**src/rtl/if_fetch_queue.sv**
```systemverilog
// Instruction fetch queue: circular FIFO of {pc, inst} pairs between fetch and decode.
// Optional zero-latency empty-queue bypass enabled by defining IF_FETCH_QUEUE_BYPASS_EN.
module if_fetch_queue #(
    parameter int DEPTH = 4,
    parameter int AW    = 2
) (
    input  logic          clk,
    input  logic          rst,
    input  logic          flush,
    input  logic          in_valid,
    input  logic [31:0]   in_pc,
    input  logic [31:0]   in_inst,
    output logic          in_ready,
    output logic          out_valid,
    output logic [31:0]   out_pc,
    output logic [31:0]   out_inst,
    input  logic          out_ready,
    output logic [AW:0]   count
);

    localparam logic [AW:0] FULL_CNT = (AW+1)'(DEPTH);

    logic [31:0]   r_pc_mem   [DEPTH];
    logic [31:0]   r_inst_mem [DEPTH];
    logic [AW-1:0] r_wr_ptr;
    logic [AW-1:0] r_rd_ptr;
    logic [AW:0]   r_count;

    logic w_empty;
    logic w_full;
    logic w_bypass;
    logic w_push;
    logic w_pop;

    assign w_empty = (r_count == '0);
    assign w_full  = (r_count == FULL_CNT);

`ifdef IF_FETCH_QUEUE_BYPASS_EN
    assign w_bypass = w_empty & in_valid & ~flush & ~rst;
`else
    assign w_bypass = 1'b0;
`endif

    // A bypassed instruction taken by decode in the same cycle never enters storage
    assign w_push = in_valid & ~w_full & ~flush & ~(w_bypass & out_ready);
    assign w_pop  = ~w_empty & out_ready & ~flush;

    assign in_ready  = ~w_full;
    assign count     = r_count;
    assign out_valid = ~w_empty | w_bypass;

    always_comb begin
        out_pc   = 32'd0;
        out_inst = 32'd0;
        if (w_bypass) begin
            out_pc   = in_pc;
            out_inst = in_inst;
        end else if (!w_empty) begin
            out_pc   = r_pc_mem[r_rd_ptr];
            out_inst = r_inst_mem[r_rd_ptr];
        end
    end

    always_ff @(posedge clk or posedge rst) begin
        if (rst) begin
            r_wr_ptr <= '0;
            r_rd_ptr <= '0;
            r_count  <= '0;
        end else if (flush) begin
            r_wr_ptr <= '0;
            r_rd_ptr <= '0;
            r_count  <= '0;
        end else begin
            if (w_push)
                r_wr_ptr <= r_wr_ptr + AW'(1);
            if (w_pop)
                r_rd_ptr <= r_rd_ptr + AW'(1);
            if (w_push && !w_pop)
                r_count <= r_count + (AW+1)'(1);
            else if (w_pop && !w_push)
                r_count <= r_count - (AW+1)'(1);
        end
    end

    // Storage carries data only, so it is left out of reset
    always_ff @(posedge clk) begin
        if (w_push) begin
            r_pc_mem[r_wr_ptr]   <= in_pc;
            r_inst_mem[r_wr_ptr] <= in_inst;
        end
    end

endmodule

```
**config.mk**
```make
export PLATFORM = ihp-sg13g2
export DESIGN_NAME = if_fetch_queue
export DESIGN_NICKNAME = d
export VERILOG_FILES = /design/src/rtl/if_fetch_queue.sv
export SDC_FILE = /design/constraint.sdc
export NUM_CORES = 1
export LEC_CHECK = 0
export BUFFER_PORTS_ARGS = -buffer_cell sg13g2_buf_2
export CORE_MARGIN = 22
export CORE_UTILIZATION = 46
export DETAILED_ROUTE_END_ITERATION = 8
export PLACE_DENSITY = 0.75
export SYNTH_ARGS = -nofsm -noshare
export SYNTH_HDL_FRONTEND = slang
export SYNTH_SLANG_ARGS = --single-unit
```
**constraint.sdc**
```tcl
create_clock -name clk -period 3.2 [get_ports clk]
set_input_delay 0.96 -clock clk [delete_from_list [all_inputs] [get_ports clk]]
set_output_delay 0.96 -clock clk [all_outputs]
set_load 0.03 [all_outputs]
```
==> implementation parameters, run 1 <==
Parameter                              Value

Clocking
  Clock tree from TritonCTS    done
  Post-CTS Hold Buffers    0
  Clock Latency Late Sink    0.31 ns
  Clock root buffer    sg13g2_buf_8
  Setup bufs post-CTS    0
  H-tree level count    3
  Clock-pin slew on the worst setup and hold paths    0.03 ns
  Clock sink count    263
  Num CTS Buffers    42
  Clock Tree Buf Depth    3
  CTS-repair resized insts    0

STA
  Top achievable clock speed    385.1 MHz
  Skew final    0.009887 ns
  Final Max Tran Viols    0
  Period minus WS final    2.597 ns
  Setup repair after global routing missed its margin    no
  Worst-case headroom to the max-slew limit    82.85%
  Worst slew pin tran    0.4301 ns
  Setup violators final    0
  Pins over their fanout limit    0
  Fin crit share    81.15%
  TNS Setup    0 ns
  Hold Vio Cnt, Final    0

Floorplan
  Die span in y    264.4 um
  Num rows    58
  I/O pins    138
  Die Outline Area    69880 um^2
  Taps Inserted    0
  Horizontal extent of the die    264.4 um
  Initial Util    46.34%
  Placeable Area    48200 um^2

Global route
  First-pass GRT wire length    56860 um
  Vias in the first global route    7695
  Total global routing track utilization    7.044%
  Pin count of the biggest net entering global routing    9
  Overflow left after global routing    0
  Antenna violations before repair    0

Placement
  Port Buffers    137
  Half-perimeter wire length of the detailed placement result    28170 um
  Weighted congestion at the end of routability-driven global placement    0.5239

Routing
  Total wirelength of the detailed-routed design    37130 um
  Starting DRC count in detailed routing    216
  WL Metal4    239 um
  Total number of vias    6763
  DRT Pass-1 Iters    4
  Via count normalized by instance count    5.566
  DRC violation count after routing    0
  Metal2 WL    19910 um
  Routed WL per cell    30.56 um
  Post-detailed-route count of antenna-violating nets    0
  Total Metal3 wirelength after detailed routing    16990 um

Setup path
  Critical path start-end classification    flop to primary output
  Type of destination of the critical path    primary output
  R2R Setup Slk    1.39 ns
  Crit-path max FO    8
  Element type at the critical path start    flop
  Required time of the critical path    2.24 ns
  Arrival time at the worst endpoint    1.64 ns

Pwr
  Power density of the placed cells    381.6 nW/um^2
  Total chip power    0.01021 W
  Largest vdd supply drop    2985 uV
  Static power due to leakage    1531 nW

Synthesis
  Synthesis Warnings    1
  Syn_area_per_cell    29.78 um^2
  Number of instances in the synthesized netlist    750
  Sequential cell area fraction in the yosys report    57.68%
  Area of the mapped netlist    22340 um^2
  Count of unique library cells instantiated by Yosys    29
  Count of state elements after synthesis    263

Finish
  Area growth from synthesis to layout    19.82%
  Share of cells above drive strength 1    17.20%
  Net count, final    1278
  Number of diodes    0

Hold path
  Classification of the worst-slack hold path    flop to flop

Outcome
  Result of the run    finished clean

Job
  Total of max-cap violations    0
-- stage by stage --
stage	utilization (%)	hold WS [ns]	instance area, um^2	setup slack (ns)	std cells
floorplan	-	0.2986	24190	1.224	1005
finish	55.53	0.3144	26760	0.6032	1215
detailed placement	51.31	0.3108	24730	0.7973	1165
CTS	55.53	0.3177	26760	0.5330	1215
global placement	51.31	0.3078	24730	0.8243	1165
global route	55.53	0.3220	26760	0.4690	1215
-- path summary, 6_finish.rpt --
check	from	cells past startpoint	end
worst max-delay path	r_rd_ptr[0]$_DFFE_PP0P_	5	out_pc[0]
worst min-delay path	r_inst_mem[1][1]$_DFFE_PP_	1	r_inst_mem[1][1]$_DFFE_PP_
worst max register to register	count[0]$_DFFE_PP0P_	7	r_pc_mem[1][14]$_DFFE_PP_
worst min register to register	r_inst_mem[1][1]$_DFFE_PP_	1	r_inst_mem[1][1]$_DFFE_PP_
max in group asynchronous	rst	2	count[1]$_DFFE_PP0P_
min in group asynchronous	rst	2	r_wr_ptr[0]$_DFFE_PP0P_
-- Yosys cell counts --
cell,n,area share [%]
sg13g2_nor2b_1,5,0.20
sg13g2_nor2_1,6,0.19
sg13g2_buf_2,4,0.16
sg13g2_and3_1,1,0.057
sg13g2_mux2_2,5,0.45
sg13g2_nand3_1,2,0.081
sg13g2_nand2b_1,2,0.081
sg13g2_buf_4,9,0.58
sg13g2_a221oi_1,2,0.13
sg13g2_or3_1,1,0.057
sg13g2_xor2_1,2,0.13
sg13g2_inv_1,4,0.097
sg13g2_buf_16,15,3.0
sg13g2_nor4_1,1,0.049
sg13g2_mux4_1,64,11
sg13g2_buf_8,15,1.6
sg13g2_mux2_1,252,20
sg13g2_nand2_1,3,0.097
sg13g2_or4_2,1,0.073
sg13g2_dfrbpq_1,263,58
sg13g2_or3_2,2,0.13
sg13g2_tiehi,1,0.032
sg13g2_a21oi_1,2,0.081
sg13g2_and2_1,65,2.6
sg13g2_o21ai_1,3,0.12
sg13g2_xnor2_1,1,0.065
sg13g2_or4_1,1,0.065
sg13g2_nor4_2,2,0.19
sg13g2_buf_1,16,0.52
-- cells by family (layout without fill, tap and decap cells) --
kind of cell	Yosys count	in the layout	share of synthesized area, %
buf+inv	63	273	5.995
flops	263	263	57.68
compound gates	7	7	0.3331
simple gates	92	92	3.924
xor+xnor	3	3	0.1950
other cells	1	256	0.03249
mux	321	321	31.84
-- critical path, stage by stage, from the launching register on --
cell	delay, ns
sg13g2_dfrbpq_1	0.33
sg13g2_buf_2	0.23
sg13g2_buf_2	0.25
sg13g2_mux4_1	0.28
sg13g2_and2_1	0.11
sg13g2_buf_2	0.12
-- power breakdown --
group | switching, W | total [W] | internal, W
sequential | 0.000314 | 0.00598 | 0.00567
clock | 0.000997 | 0.00301 | 0.00201
combinational | 0.000444 | 0.00122 | 0.000776
-- registers in the layout, summed over array words and instances, names as in the netlist --
name        cells
r_pc_mem      128
r_rd_ptr        2
r_inst_mem    128
r_wr_ptr        2
count           3
-- area by class of cell --
cell class | count | area, um^2
clock buffer | 49 | 2027
multi-input combinational | 423 | 8105
clock inverter | 1 | 5.443
timing repair buffer | 219 | 1862
sequential | 263 | 12880
inverter | 4 | 21.77
fill | 2442 | 21440
tie | 256 | 1858
-- cell usage in the layout (no fill, tap or decap) --
cell             Yosys  layout
sg13g2_dfrbpq_1    263     263
sg13g2_tiehi         1     256
sg13g2_mux2_1      252     252
sg13g2_buf_2         4     150
sg13g2_buf_1        16      69
sg13g2_and2_1       65      65
sg13g2_mux4_1       64      64
sg13g2_buf_16       15      40
sg13g2_buf_8        15       9
sg13g2_nor2_1        6       6
sg13g2_nor2b_1       5       5
sg13g2_inv_1         4       5
sg13g2_mux2_2        5       5
sg13g2_nand2_1       3       3
sg13g2_o21ai_1       3       3
sg13g2_a21oi_1       2       2
sg13g2_or3_2         2       2
sg13g2_nand3_1       2       2
sg13g2_xor2_1        2       2
sg13g2_nand2b_1      2       2
sg13g2_a221oi_1      2       2
sg13g2_nor4_2        2       2
sg13g2_and3_1        1       1
sg13g2_nor4_1        1       1
sg13g2_or4_1         1       1
sg13g2_xnor2_1       1       1
sg13g2_or3_1         1       1
sg13g2_or4_2         1       1
-- metal layers --
layer / vias to the layer above / global-route usage, % / share of wire, %
Metal1: 3690 / - / -
Metal2: 3035 / 17.01 / 54
Metal3: 38 / 11.72 / 46
Metal4: 0 / 0 / 0.64
Metal5: - / 0 / 0
Note: power is estimated with default switching activity, not from simulation.
==> inputs of run 2 (changes only) <==
Clock period 3.2 ns to 2.65 ns, I/O delays scaled along.
==> implementation parameters, run 2 (synthesized netlist as in run 1, its figures left out) <==
Parameter                              Value

Routing
  Post-detailed-route count of antenna-violating nets    0
  Total wirelength of the detailed-routed design    37580 um
  Total number of vias    6780
  DRT Pass-1 Iters    4
  Routed WL per cell    30.90 um
  WL Metal4    189 um
  Starting DRC count in detailed routing    241
  Metal2 WL    20080 um
  Total Metal3 wirelength after detailed routing    17310 um
  Top routing layer used    Metal4
  DRC violation count after routing    0
  Via count normalized by instance count    5.576

Pwr
  Share of power burned in registers    58.5%
  Static power due to leakage    1529 nW
  Switching Power    0.002112 W
  Power density of the placed cells    459.4 nW/um^2
  Portion of total power attributed to the clock network    29.4%
  Switching power share of the total    17.13%
  Total internal power    0.01022 W
  Largest vdd supply drop    4561 uV
  Combinational power share    12.0%

Hold path
  Classification of the worst-slack hold path    flop to flop
  Origin of the worst min-delay path    r_pc_mem[2][30]$_DFFE_PP_
  End point of the most critical hold path    r_pc_mem[2][30]$_DFFE_PP_
  Number of stages on the worst hold path    1

Setup path
  Ordered list of cells on the worst path    buf_4 -> buf_2 -> mux4_1 -> and2_1 -> buf_2
  Slowest library cell on the worst path    sg13g2_dfrbpq_1
  Type of destination of the critical path    primary output
  Count of buffer and inverter cells on the critical path    3
  Arrival time at the worst endpoint    1.57 ns
  Required time of the critical path    1.86 ns
  Top delay family on crit path    buffers and inverters
  Startpoint of the worst-slack reg-to-reg timing path    count[0]$_DFFE_PP0P_
  Reg2reg end    r_pc_mem[1][14]$_DFFE_PP_
  Number of cell instances on the worst register-to-register path    7
  Critical path start-end classification    flop to primary output
  Slowest cell delay on critical path    0.36 ns
  R2R Setup Slk    0.84 ns
  Element type at the critical path start    flop
  Most common cell on crit path    sg13g2_buf_2
  Crit-path max FO    8

STA
  Pins over their fanout limit    0
  Hold Vio Cnt, Final    0
  Final Max Tran Viols    0
  Worst slew pin tran    0.3472 ns
  Skew final    0.009426 ns
  Top achievable clock speed    422.0 MHz
  Setup repair after global routing missed its margin    no
  Worst-case headroom to the max-slew limit    86.15%
  Setup violators final    0
  Fin crit share    89.43%
  Period minus WS final    2.370 ns
  Final Hold Slack    0.3138 ns
  TNS Setup    0 ns

Clocking
  CTS-repair resized insts    0
  Clock Tree Buf Depth    3
  Clock tree from TritonCTS    done
  H-tree level count    3
  Post-CTS Hold Buffers    0
  Setup bufs post-CTS    0
  Clock-pin slew on the worst setup and hold paths    0.03 ns
  Clock sink count    263
  Clock root buffer    sg13g2_buf_8
  Num CTS Buffers    42
  Clock Latency Late Sink    0.30 ns

Finish
  Most common cell after layout, fill and taps aside    sg13g2_dfrbpq_1
  Utilization after layout    55.70%
  Final design area excluding fillers    26850 um^2
  Non-filler instance count after layout    1216
  Area growth from synthesis to layout    20.20%
  Share of cells above drive strength 1    18.17%
  Filler instances    2446
  Net count, final    1279
  Number of diodes    0
  Most frequent cells in the layout    263 x sg13g2_dfrbpq_1, 256 x sg13g2_tiehi, 252 x sg13g2_mux2_1

Global route
  Pin count of the biggest net entering global routing    9
  First-pass GRT wire length    57420 um
  Vias in the first global route    7857
  Overflow left after global routing    0
  Antenna violations before repair    0
  Total global routing track utilization    7.101%

Floorplan
  I/O pins    138
  Die span in y    264.4 um
  Initial Util    46.34%
  Horizontal extent of the die    264.4 um
  Die Outline Area    69880 um^2
  Taps Inserted    0
  Placeable Area    48200 um^2
  Num rows    58

Placement
  Half-perimeter wire length of the detailed placement result    28620 um
  Placed Area    24810 um^2
  DP Cell Count    1166
  Port Buffers    137
  Weighted congestion at the end of routability-driven global placement    0.5242

Outcome
  Result of the run    finished clean

Job
  Total of max-cap violations    0
## run 2: worst max path at each step
stage / start / endpoint / slack [ns] / cells after the start
after floorplan: count[2]$_DFFE_PP0P_ / out_inst[10] / 0.84 / 6
after global placement: in_valid / r_pc_mem[1][12]$_DFFE_PP_ / 0.48 / 6
after detailed placement: in_valid / r_pc_mem[1][14]$_DFFE_PP_ / 0.47 / 6
after CTS: r_rd_ptr[0]$_DFFE_PP0P_ / out_pc[1] / 0.21 / 5
after global routing: r_rd_ptr[0]$_DFFE_PP0P_ / out_pc[1] / 0.15 / 5
final: r_rd_ptr[0]$_DFFE_PP0P_ / out_pc[17] / 0.28 / 5
## run 2: power groups by stage
stage          registers, W  clock network (W)  logic [W]
4_1_cts             0.00723            0.00367    0.00150
6_report            0.00722            0.00363    0.00149
3_5_place_dp        0.00728                  0    0.00148
2_1_floorplan       0.00711                  0    0.00123
5_1_grt             0.00731            0.00381    0.00162
3_3_place_gp        0.00724                  0    0.00145
## run 2: layout make-up
type / count / area [um^2] / share of cell area, %
Clock inverter: 1 / 5.443 / 0.02028
Multi-Input combinational cell: 423 / 8105 / 30.19
Tie cell: 256 / 1858 / 6.921
Clock buffer: 49 / 2027 / 7.549
Timing Repair Buffer: 220 / 1945 / 7.245
Inverter: 4 / 21.77 / 0.08110
Sequential cell: 263 / 12880 / 47.99
## run 2: per-stage QoR
stage	total power (W)	setup WS, ns
3_3_place_gp	0.008695	0.4819
2_1_floorplan	0.008340	0.8394
6_report	0.01233	0.2801
3_5_place_dp	0.008761	0.4679
5_1_grt	0.01274	0.1522
4_1_cts	0.01241	0.2068
## run 2: layer usage
metal / GRT usage (%) / vias to the layer above
Metal1: - / 3699
Metal2: 17.02 / 3058
Metal3: 11.87 / 23
Metal5: 0 / -
Metal4: 0.04381 / 0
